## src/rtl/seg_scan_ctrl_if.sv

```systemverilog
// seg_scan_ctrl_if: bundle between the number-producing logic (master) and
// the display scan controller (slave).
//   load        : one-cycle strobe, writes load_data into the shadow buffer
//   load_data   : eight BCD nibbles, nibble i = digit i, digit 0 rightmost
//   digit_en    : per-digit enable, 1 = shown (sampled live)
//   lz_blank    : 1 = blank leading zeros (sampled live)
//   anodes      : active-low anode drive (registered)
//   bcd_out     : nibble for the BCD-to-7-segment decoder (registered)
//   pending     : shadow holds data not yet shown
//   frame_start : one-cycle pulse when the scan wraps to digit 0
interface seg_scan_ctrl_if;
  logic        load;
  logic [31:0] load_data;
  logic [7:0]  digit_en;
  logic        lz_blank;
  logic [7:0]  anodes;
  logic [3:0]  bcd_out;
  logic        pending;
  logic        frame_start;

  modport master (
    output load, load_data, digit_en, lz_blank,
    input  anodes, bcd_out, pending, frame_start
  );

  modport slave (
    input  load, load_data, digit_en, lz_blank,
    output anodes, bcd_out, pending, frame_start
  );
endinterface

```

## src/rtl/seg_scan_ctrl.sv

```systemverilog
// seg_scan_ctrl: time-multiplexing scheduler for the 8-digit common-anode
// seven-segment display. Owns the refresh timebase, the digit scan, a
// double-buffered digit store, per-digit enables and leading-zero blanking.
// Ports:
//   clk_5MHz : clock, rising edge
//   reset_n  : asynchronous active-low reset
//   bus      : seg_scan_ctrl_if slave (load/load_data/digit_en/lz_blank in,
//              anodes/bcd_out/pending/frame_start out)
// Parameters:
//   DIVISOR    : clk_5MHz cycles per digit slot (2..65535)
//   NUM_DIGITS : digits scanned (1..8); higher anodes stay high
module seg_scan_ctrl #(
  parameter int DIVISOR    = 10000,
  parameter int NUM_DIGITS = 8
) (
  input  logic           clk_5MHz,
  input  logic           reset_n,
  seg_scan_ctrl_if.slave bus
);

  localparam logic [15:0] RELOAD = 16'(DIVISOR - 1);
  localparam logic [2:0]  LAST   = 3'(NUM_DIGITS - 1);
  localparam int unsigned ND     = NUM_DIGITS;

  logic [15:0] cnt;
  logic [2:0]  idx;
  logic        tick;
  logic        wrap;

  logic [31:0] active_buf;
  logic [31:0] shadow_buf;
  logic        pending_q;
  logic        frame_start_q;

  logic [7:0]  lz_mask;
  logic        zero_run;
  logic        blank;
  logic [7:0]  anodes_d;
  logic [3:0]  bcd_d;
  logic [7:0]  anodes_q;
  logic [3:0]  bcd_q;

  assign tick = (cnt == '0);
  assign wrap = tick && (idx == LAST);

  // Timebase and scan index
  always_ff @(posedge clk_5MHz or negedge reset_n) begin
    if (!reset_n) begin
      cnt <= RELOAD;
      idx <= '0;
    end else if (tick) begin
      cnt <= RELOAD;
      idx <= wrap ? '0 : idx + 3'd1;
    end else begin
      cnt <= cnt - 16'd1;
    end
  end

  // Double buffer: the active buffer only changes on the wrap tick, so a
  // frame is never torn. A load landing on the wrap tick bypasses the shadow.
  always_ff @(posedge clk_5MHz or negedge reset_n) begin
    if (!reset_n) begin
      active_buf    <= '0;
      shadow_buf    <= '0;
      pending_q     <= 1'b0;
      frame_start_q <= 1'b0;
    end else begin
      if (bus.load)
        shadow_buf <= bus.load_data;
      if (wrap) begin
        pending_q <= 1'b0;
        if (bus.load)
          active_buf <= bus.load_data;
        else if (pending_q)
          active_buf <= shadow_buf;
      end else if (bus.load) begin
        pending_q <= 1'b1;
      end
      frame_start_q <= wrap;
    end
  end

  // Leading-zero mask: walk from the top scanned digit down; a digit is a
  // leading zero while it and every scanned digit above it are zero.
  // Digit 0 is never marked so all-zero data still shows one "0".
  always_comb begin
    zero_run = 1'b1;
    lz_mask  = '0;
    for (int unsigned k = 0; k < 8; k++) begin
      if ((7 - k) < ND) begin
        zero_run = zero_run && (active_buf[4*(7-k) +: 4] == 4'd0);
        lz_mask[7-k] = zero_run && (k != 7);
      end
    end
  end

  always_comb begin
    blank    = !bus.digit_en[idx] || (bus.lz_blank && lz_mask[idx]);
    anodes_d = blank ? 8'hFF : ~(8'd1 << idx);
    bcd_d    = active_buf[{idx, 2'b00} +: 4];
  end

  always_ff @(posedge clk_5MHz or negedge reset_n) begin
    if (!reset_n) begin
      anodes_q <= 8'hFF;
      bcd_q    <= '0;
    end else begin
      anodes_q <= anodes_d;
      bcd_q    <= bcd_d;
    end
  end

  assign bus.anodes      = anodes_q;
  assign bus.bcd_out     = bcd_q;
  assign bus.pending     = pending_q;
  assign bus.frame_start = frame_start_q;

endmodule

```

## src/flat_wrapper.sv

```systemverilog
// flat-port wrapper written by rule: the top's interface ports become plain ports
module seg_scan_ctrl_flat 
#(
  parameter int DIVISOR    = 10000,
  parameter int NUM_DIGITS = 8
)
  (clk_5MHz, reset_n, bus_load, bus_load_data, bus_digit_en, bus_lz_blank, bus_anodes, bus_bcd_out, bus_pending, bus_frame_start);
  seg_scan_ctrl_if bus_i ();
  input  logic clk_5MHz;
  input  logic reset_n;
  input wire logic [$bits(bus_i.load)-1:0] bus_load;
  input wire logic [$bits(bus_i.load_data)-1:0] bus_load_data;
  input wire logic [$bits(bus_i.digit_en)-1:0] bus_digit_en;
  input wire logic [$bits(bus_i.lz_blank)-1:0] bus_lz_blank;
  output wire logic [$bits(bus_i.anodes)-1:0] bus_anodes;
  output wire logic [$bits(bus_i.bcd_out)-1:0] bus_bcd_out;
  output wire logic [$bits(bus_i.pending)-1:0] bus_pending;
  output wire logic [$bits(bus_i.frame_start)-1:0] bus_frame_start;
  assign bus_i.load = bus_load;
  assign bus_i.load_data = bus_load_data;
  assign bus_i.digit_en = bus_digit_en;
  assign bus_i.lz_blank = bus_lz_blank;
  assign bus_anodes = bus_i.anodes;
  assign bus_bcd_out = bus_i.bcd_out;
  assign bus_pending = bus_i.pending;
  assign bus_frame_start = bus_i.frame_start;
  seg_scan_ctrl #(.DIVISOR(DIVISOR), .NUM_DIGITS(NUM_DIGITS)) u_core (.clk_5MHz(clk_5MHz), .reset_n(reset_n), .bus(bus_i));
endmodule
```

## config.mk

```make
export PLATFORM = ihp-sg13g2
export DESIGN_NAME = seg_scan_ctrl_flat
export DESIGN_NICKNAME = d
export VERILOG_FILES = /design/src/rtl/seg_scan_ctrl_if.sv /design/src/rtl/seg_scan_ctrl.sv /design/src/flat_wrapper.sv
export SDC_FILE = /design/constraint.sdc
export NUM_CORES = 1
export LEC_CHECK = 0
export BUFFER_PORTS_ARGS = -buffer_cell sg13g2_buf_4
export CAP_MARGIN = 15
export CORE_UTILIZATION = 50
export DETAILED_ROUTE_END_ITERATION = 7
export GPL_ROUTABILITY_DRIVEN = 0
export PLACE_DENSITY = 0.73
export SLEW_MARGIN = 20
export SYNTH_ARGS = -nofsm -noshare
export SYNTH_HDL_FRONTEND = slang
export SYNTH_SLANG_ARGS = --single-unit
```

## constraint.sdc

```tcl
create_clock -name clk_5MHz -period 1.63 [get_ports clk_5MHz]
set_input_delay 0.2445 -clock clk_5MHz [delete_from_list [all_inputs] [get_ports clk_5MHz]]
set_output_delay 0.2445 -clock clk_5MHz [all_outputs]
set_load 0.005 [all_outputs]
```

==> results_dict.tcl, run 1 <==
set metrics [dict create \
    io_pins 58 \
    finalSetupViolCount 0 \
    ctsResizeCount 0 \
    drive_above_1_share_pct 19.8 \
    antenna_left 0 \
    status "finished, violations left" \
    rows 32 \
    dp.cells 377 \
    die_h_um 158 \
    final_common_cell "dfrbpq_1" \
    start_util_pct 50.9 \
    violations "fanout limit" \
    grtUsagemetal3_pct 11.0 \
    place_hpwl_um 9030 \
    use_metal2_pct 16.5 \
    coreArea_um2 14800 \
    critical-path-slowest-cell "or4_1" \
    critPathMaxStageDelay_ps 290 \
    final_cell_mix "dfrbpq_1 (97), mux2_1 (69), buf_4 (59), buf_1 (30), inv_1 (28)" \
    critPathCaptureType "flop" \
    drcViolationCount 0 \
    fin_total_pwr_uw 4820 \
    arrival_ps 1640 \
    root_buffer "buf_4" \
    worst_pin_slew_ps 429 \
    path_cells "nand2_1 -> or4_1 -> nor3_2 -> buf_2 -> buf_1 -> mux2_1" \
    p_leak_uw 0.428 \
    cts_tree "built" \
    clock-sinks 97 \
    crit_family "simple AND/OR/NAND/NOR gates" \
    syn_area_per_cell_um2 25.2 \
    finalSetupTns_ps 0 \
    cts_hold_buf 0 \
    finClkSkew_ps 4.03 \
    grt_antenna_before_repair 0 \
    ir_drop_v 0.00505 \
    cts.htree.levels 4 \
    swShare_pct 14.2 \
    clockBufferDepth 2 \
    min_period_over_period_pct 87.4 \
    grt.total_usage_pct 6.71 \
    cp-start-kind "flop" \
    drv_fanout 1 \
    synthCells 299 \
    syn-cell-area_um2 7540 \
    timing.max_cap.violations 0 \
    grt_util_metal4_pct 0 \
    post-place-ws_ps 222 \
    grt_overflow 0 \
    synth_top_area_share_pct 63.0 \
    nets 440 \
    first_pass_iters 4 \
    path_clk_slew_ps 40 \
    fill_cells 718 \
    drv_slew 0 \
    cts_setup_buffers 0 \
    power_density_nw_per_um2 537 \
    vias 2539 \
    yosys-top-cells-area "dfrbpq_1 (63%), mux2_1 (17%), mux4_1 (4.0%)" \
    antenna_cells 0 \
    syn2layout_area_growth_pct 19.2 \
    routed_wl_um 11800 \
    num_tap_cells 0 \
    ys_warn_count 1 \
    drtIter0Drc 130 \
    ys.flop_type "dfrbpq_1" \
    relSlewSlack_pct 82.9 \
    synth_top_area_cell "dfrbpq_1" \
    grt_busiest_layer "Metal2" \
    holdWs_ps 59.0 \
    port_buffers 57 \
    ys_ff_latch 97 \
    p_int_uw 4140 \
    report.final.hold_viol_count 0 \
    rsz0062_at_grt "false" \
    grt_pass1_wl_um 18500 \
    fmax_ghz 0.702 \
    die_area_um2 24900 \
    critPathBufInv 2 \
    first_global_vias 2786 \
    crit_type "flop to flop" \
    pwr-share-comb_pct 3.9 \
    via_per_inst 6.21 \
    hp-class "input pin to flop" \
    cts_buffers 17 \
    finalNonFillerCells 409 \
    setup_ws_ps 206 \
    crit_required_ps 1850 \
    clock_latency_ps 330 \
    wl_per_cell_um 28.9 \
    cp_max_fo 7 \
    grt_max_degree 17 \
    synth-seq-area-share_pct 63.0 \
    die_w_um 158 \
    synth_cell_type_count 28 \
    min_period_ps 1420 \
    power_frac_clock_pct 28.2 \
    p_sw_uw 686 \
    synth_nets 343 \
    seqPwrFrac_pct 67.9 \
]
==> cell families after synthesis <==
kind of cell / count (synthesis) / share of synthesized area, %
flip-flops: 97 / 63.0
multiplexers: 77 / 20.6
AND/OR/NAND/NOR: 77 / 9.82
buffers and inverters: 27 / 2.96
XOR/XNOR: 14 / 2.70
AO/OA/AOI/OAI: 7 / 0.842
==> routing by layer <==
metal   wire length, um  part of all wire (%)  up-vias
Metal1                -                     -     1361
Metal2             6160                    52     1148
Metal3             5550                    47       30
Metal4              125                   1.1        0
Metal5                0                     0        -
==> cell type report <==
type / instances / area [um2] / area share, %
multi-input combinational: 175 / 2560 / 28.5
inverter: 13 / 70.8 / 0.788
clock inverter: 15 / 81.6 / 0.909
timing repair buffer: 92 / 1120 / 12.5
sequential: 97 / 4750 / 52.9
clock buffer: 17 / 392 / 4.36
==> final timing paths <==
| kind | slack [ps] | depth (start not counted) | from | to |
|---|---|---|---|---|
| max | 210 | 6 | u_core.cnt[9] | u_core.active_buf[4] |
| min | 60 | 3 | bus_digit_en[0] | u_core.bus.anodes[0] |
| max reg2reg | 210 | 6 | u_core.cnt[9] | u_core.active_buf[4] |
| min reg2reg | 290 | 1 | u_core.cnt[1] | u_core.cnt[1] |
| max in group asynchronous | 1000 | 3 | reset_n | u_core.shadow_buf[24] |
| min in group asynchronous | 120 | 1 | reset_n | u_core.cnt[6] |
==> cell usage after synthesis (6+ instances only) <==
cell type  count
dfrbpq_1      97
inv_1         13
nor4_1        12
buf_1         10
nor2_1        14
xnor2_1       10
nor3_1         8
nand2_1       10
mux2_1        69
nor2b_1        6
mux4_1         8
==> worst reg2reg max path, stage by stage, from the launching register on <==
cell	delay [ps]
dfrbpq_1	220
nand2_1	140
or4_1	290
nor3_2	200
buf_2	190
buf_1	120
mux2_1	160
==> sequential cells by signal, summed over array words and instances (netlist names) <==
register and flops:
u_core.bus.frame_start 1, u_core.cnt 16, u_core.shadow_buf 32, u_core.bus.anodes 8, u_core.idx 3, u_core.active_buf 32
u_core.bus.bcd_out 4, u_core.bus.pending 1
==> power groups by stage <==
stage / sequential (uW) / clock (uW) / combinational, uW
after floorplan: 3310 / 0 / 71.6
after global placement: 3310 / 0 / 186
after detailed placement: 3310 / 0 / 189
after CTS: 3270 / 1380 / 191
after global routing: 3280 / 1470 / 206
final: 3270 / 1360 / 187
==> stage by stage <==
stage               util (%)  cell area, um2
global route            60.7            8980
detailed placement      57.5            8510
CTS                     60.7            8980
global placement        57.5            8510
finish                  60.7            8980
floorplan                  -            7540
Power figures use the tool's default switching activity.
==> run 2: changes to the inputs <==
--- a/config.mk
+++ b/config.mk
@@ -7,10 +7,10 @@
 export LEC_CHECK = 0
 export BUFFER_PORTS_ARGS = -buffer_cell sg13g2_buf_4
 export CAP_MARGIN = 15
-export CORE_UTILIZATION = 50
+export CORE_UTILIZATION = 57
 export DETAILED_ROUTE_END_ITERATION = 7
 export GPL_ROUTABILITY_DRIVEN = 0
-export PLACE_DENSITY = 0.73
+export PLACE_DENSITY = 0.82
 export SLEW_MARGIN = 20
 export SYNTH_ARGS = -nofsm -noshare
 export SYNTH_HDL_FRONTEND = slang
==> results_dict.tcl, run 2 (synthesis gave the netlist of run 1 again) <==
set metrics [dict create \
    fin_total_pwr_uw 4810 \
    die_area_um2 22500 \
    num_tap_cells 0 \
    p_int_uw 4140 \
    worst_pin_slew_ps 397 \
    grt_pass1_wl_um 18600 \
    grt_util_metal4_pct 0.123 \
    clock_latency_ps 340 \
    grt.total_usage_pct 7.45 \
    grt_antenna_before_repair 0 \
    seqCellArea_um2 4750 \
    grt_max_degree 17 \
    wl_per_cell_um 28.6 \
    coreArea_um2 13000 \
    pwr-share-comb_pct 3.9 \
    first_pass_iters 4 \
    root_buffer "buf_4" \
    fill_cells 557 \
    seqPwrFrac_pct 68.1 \
    report.final.hold_viol_count 0 \
    use_metal2_pct 18.2 \
    drv_slew 0 \
    antenna_cells 0 \
    io_pins 58 \
    final_cell_area_um2 8960 \
    nets 440 \
    cts.htree.levels 4 \
    violations "fanout limit" \
    power_density_nw_per_um2 537 \
    cts_hold_buf 0 \
    hp-class "input pin to flop" \
    min_period_ps 1480 \
    path_cells "nand2_1 -> or4_1 -> nor3_2 -> buf_1 -> mux2_1" \
    largestRegisters "u_core.active_buf x32, u_core.shadow_buf x32, u_core.cnt x16" \
    worst_hold_path.num_cells 3 \
    timing.max_cap.violations 0 \
    arrival_ps 1700 \
    finalSetupViolCount 0 \
    clock-sinks 97 \
    critPathMaxStageDelay_ps 280 \
    drtIter0Drc 107 \
    grtUsagemetal3_pct 12.2 \
    critPathCaptureType "flop" \
    multi_input_area_um2 2560 \
    rows 30 \
    port_buffers 57 \
    die_h_um 150 \
    status "finished, violations left" \
    ff2ff_path_depth 5 \
    crit_type "flop to flop" \
    crit_required_ps 1850 \
    place_hpwl_um 8950 \
    cp.depth 5 \
    power_frac_clock_pct 27.9 \
    finalSetupTns_ps 0 \
    ff2ff_setup_slack_ps 150 \
    final_common_cell "dfrbpq_1" \
    start_util_pct 57.9 \
    ir_drop_v 0.00511 \
    swShare_pct 13.9 \
    min_period_over_period_pct 91.0 \
    routed_wl_um 11700 \
    path_clk_slew_ps 40 \
    final_cell_mix "dfrbpq_1 (97), mux2_1 (69), buf_4 (58), buf_1 (34), inv_1 (28)" \
    grt_busiest_layer "Metal2" \
    vias 2579 \
    critical-path-slowest-cell "or4_1" \
    via_per_inst 6.31 \
    drv_fanout 1 \
    ctsResizeCount 0 \
    syn2layout_area_growth_pct 18.8 \
    critPathBufInv 1 \
    relSlewSlack_pct 84.2 \
    first_global_vias 2853 \
    cp-start-kind "flop" \
    drive_above_1_share_pct 18.8 \
    grt_overflow 0 \
    dpl_cell_area_um2 8480 \
    p_leak_uw 0.319 \
    finClkSkew_ps 4.52 \
    p_sw_uw 670 \
    clockBufferDepth 2 \
    cts_tree "built" \
    drcViolationCount 0 \
    cp_max_fo 8 \
    cts_setup_buffers 0 \
    die_w_um 150 \
    fmax_ghz 0.674 \
    crit_family "simple AND/OR/NAND/NOR gates" \
    cts_buffers 17 \
    rsz0062_at_grt "false" \
    antenna_left 0 \
]
## run 2: changes by cell type in the layout (fill, tap and decap cells not counted)
cell,change
buf_8,-1
buf_4,-1
buf_1,+4
buf_2,-2
## run 2: worst paths after layout
kind                            startpoint                    end
min in group asynchronous          reset_n         u_core.cnt[12]
max in group asynchronous          reset_n  u_core.shadow_buf[22]
max reg2reg                  u_core.cnt[9]  u_core.active_buf[13]
min                        bus_digit_en[7]   u_core.bus.anodes[7]
max                          u_core.cnt[9]  u_core.active_buf[13]
min reg2reg                  u_core.cnt[1]          u_core.cnt[1]
## run 2: area by class of cell
| type | count | share of cell area [%] |
|---|---|---|
| Clock inverter | 15 | 0.911 |
| Sequential cell | 97 | 53.0 |
| Clock buffer | 17 | 4.38 |
| Multi-Input combinational cell | 175 | 28.6 |
| Inverter | 13 | 0.790 |
| Timing Repair Buffer | 92 | 12.3 |
## run 2: stage by stage
stage	hold slack (ps)	std cells	util [%]	setup slack, ps
2_1_floorplan	258	299	-	391
3_3_place_gp	270	377	65.2	207
3_5_place_dp	276	377	65.2	140
4_1_cts	47.6	409	68.9	139
5_1_grt	30.0	409	68.9	29.6
6_report	58.6	409	68.9	147
## run 2: worst min-delay path, cell delays in order
cell	delay (ps)
buf_4	60
nand2_1	30
a21oi_1	30
## run 2: power by group through the flow
stage / clock network [uW] / registers (uW) / logic (uW)
global placement: 0 / 3310 / 188
detailed placement: 0 / 3310 / 190
global route: 1460 / 3280 / 209
floorplan: 0 / 3310 / 71.6
CTS: 1370 / 3280 / 193
finish: 1340 / 3280 / 190
## run 2: per-layer routing
| metal | vias up | wire length, um |
|---|---|---|
| Metal1 | 1357 | - |
| Metal2 | 1187 | 6050 |
| Metal3 | 35 | 5450 |
| Metal4 | 0 | 205 |
| Metal5 | - | 0 |
==> run 3: changes to the inputs <==
--- a/config.mk
+++ b/config.mk
@@ -5,12 +5,12 @@
 export SDC_FILE = /design/constraint.sdc
 export NUM_CORES = 1
 export LEC_CHECK = 0
-export BUFFER_PORTS_ARGS = -buffer_cell sg13g2_buf_4
+export BUFFER_PORTS_ARGS = -buffer_cell sg13g2_buf_1
 export CAP_MARGIN = 15
-export CORE_UTILIZATION = 57
+export CORE_UTILIZATION = 45
 export DETAILED_ROUTE_END_ITERATION = 7
 export GPL_ROUTABILITY_DRIVEN = 0
-export PLACE_DENSITY = 0.82
+export PLACE_DENSITY = 0.67
 export SLEW_MARGIN = 20
 export SYNTH_ARGS = -nofsm -noshare
 export SYNTH_HDL_FRONTEND = slang
==> results_dict.tcl, run 3 (synthesis gave the netlist of run 1 again) <==
set metrics [dict create \
    grt_antenna_before_repair 0 \
    wl_per_cell_um 28.4 \
    timing.max_cap.violations 0 \
    worst_pin_slew_ps 377 \
    crit_type "flop to flop" \
    drv_slew 0 \
    start_util_pct 46.8 \
    violations "fanout limit" \
    power_density_nw_per_um2 561 \
    root_buffer "buf_4" \
    drive_above_1_share_pct 5.85 \
    finalNonFillerCells 410 \
    die_area_um2 27000 \
    io_pins 58 \
    min_period_ps 1390 \
    cts_buffers 17 \
    relSlewSlack_pct 85.0 \
    final_cell_area_um2 8540 \
    ctsResizeCount 0 \
    clock_latency_ps 330 \
    fin_total_pwr_uw 4790 \
    cts_setup_buffers 0 \
    rsz0062_at_grt "false" \
    antenna_cells 0 \
    dpl_cell_area_um2 8070 \
    cts.htree.levels 4 \
    cp_max_fo 8 \
    fmax_ghz 0.721 \
    nets 441 \
    cts_tree "built" \
    drv_fanout 1 \
    grt.total_usage_pct 6.10 \
    drtIter0Drc 117 \
    grt_overflow 0 \
    report.final.hold_viol_count 0 \
    finalSetupViolCount 0 \
    dp.cells 378 \
    finalSetupTns_ps 0 \
    grt_max_degree 17 \
    final_common_cell "dfrbpq_1" \
    clockBufferDepth 2 \
    num_tap_cells 0 \
    status "finished, violations left" \
    routed_wl_um 11700 \
    critPathCaptureType "flop" \
    port_buffers 57 \
    syn2layout_area_growth_pct 13.3 \
    min_period_over_period_pct 85.1 \
    coreArea_um2 16100 \
    grt_pass1_wl_um 18300 \
    metal2_length_um 5970 \
    cts_hold_buf 0 \
    vias 2538 \
    final_cell_mix "dfrbpq_1 (97), buf_1 (88), mux2_1 (69), inv_1 (28), buf_8 (16)" \
    rows 33 \
    drcViolationCount 0 \
    finClkSkew_ps 3.57 \
    first_global_vias 2820 \
    die_w_um 164 \
    first_pass_iters 4 \
    path_clk_slew_ps 40 \
    largestRegisters "u_core.active_buf x32, u_core.shadow_buf x32, u_core.cnt x16" \
    via_per_inst 6.19 \
    setup_ws_ps 243 \
    die_h_um 164 \
    post-place-ws_ps 251 \
    wl_metal4_um 81 \
    ir_drop_v 0.00505 \
    antenna_left 0 \
    crit_required_ps 1850 \
    clock-sinks 97 \
    arrival_ps 1610 \
    cp-start-kind "flop" \
    place_hpwl_um 9060 \
    p_leak_uw 0.528 \
    wl_metal3_um 5590 \
    hp-class "input pin to flop" \
]
-- run 3: cell types whose count changed in the layout (fill, tap and decap cells not counted), sizes merged --
| cell | before | now |
|---|---|---|
| buf | 109 | 110 |
-- run 3: final timing paths --
| check | from | to | slack [ps] | cells past startpoint |
|---|---|---|---|---|
| max in group asynchronous | reset_n | u_core.shadow_buf[31] | 930 | 3 |
| min in group asynchronous | reset_n | u_core.cnt[1] | 250 | 1 |
| max | u_core.cnt[9] | u_core.active_buf[14] | 240 | 6 |
| min reg2reg | u_core.cnt[1] | u_core.cnt[1] | 280 | 1 |
| min | bus_digit_en[0] | u_core.bus.anodes[0] | 60 | 3 |
| max reg2reg | u_core.cnt[9] | u_core.active_buf[14] | 240 | 6 |
-- run 3: layer usage --
| metal | part of all wire [%] | GRT usage, % |
|---|---|---|
| Metal2 | 51 | 14.1 |
| Metal3 | 48 | 10.6 |
| Metal4 | 0.69 | 0 |
| Metal5 | 0.16 | 0 |
-- run 3: area by class of cell --
type	instances	area [um2]
clock buffer	17	392
clock inverter	15	81.6
fill	827	7560
inverter	13	70.8
multi-input combinational	175	2560
sequential	97	4750
timing repair buffer	93	684
-- run 3: critical path, stage by stage, from the launching register on --
cell and delay, ps:
dfrbpq_1 220, nand2_1 120, or4_1 280, nor3_2 120
buf_2 170, buf_2 180, mux2_1 190
-- run 3: per-stage QoR --
| stage | util, % | hold WS, ps |
|---|---|---|
| finish | 53.0 | 59.7 |
| global route | 53.0 | 35.8 |
| global placement | 50.1 | 274 |
| CTS | 53.0 | 45.1 |
| floorplan | - | 258 |
| detailed placement | 50.1 | 275 |
-- run 3: where the power goes --
part	switching (uW)	total (uW)	internal [uW]
registers	11.8	3270	3260
clock network	599	1370	768
logic	80.3	153	73.0
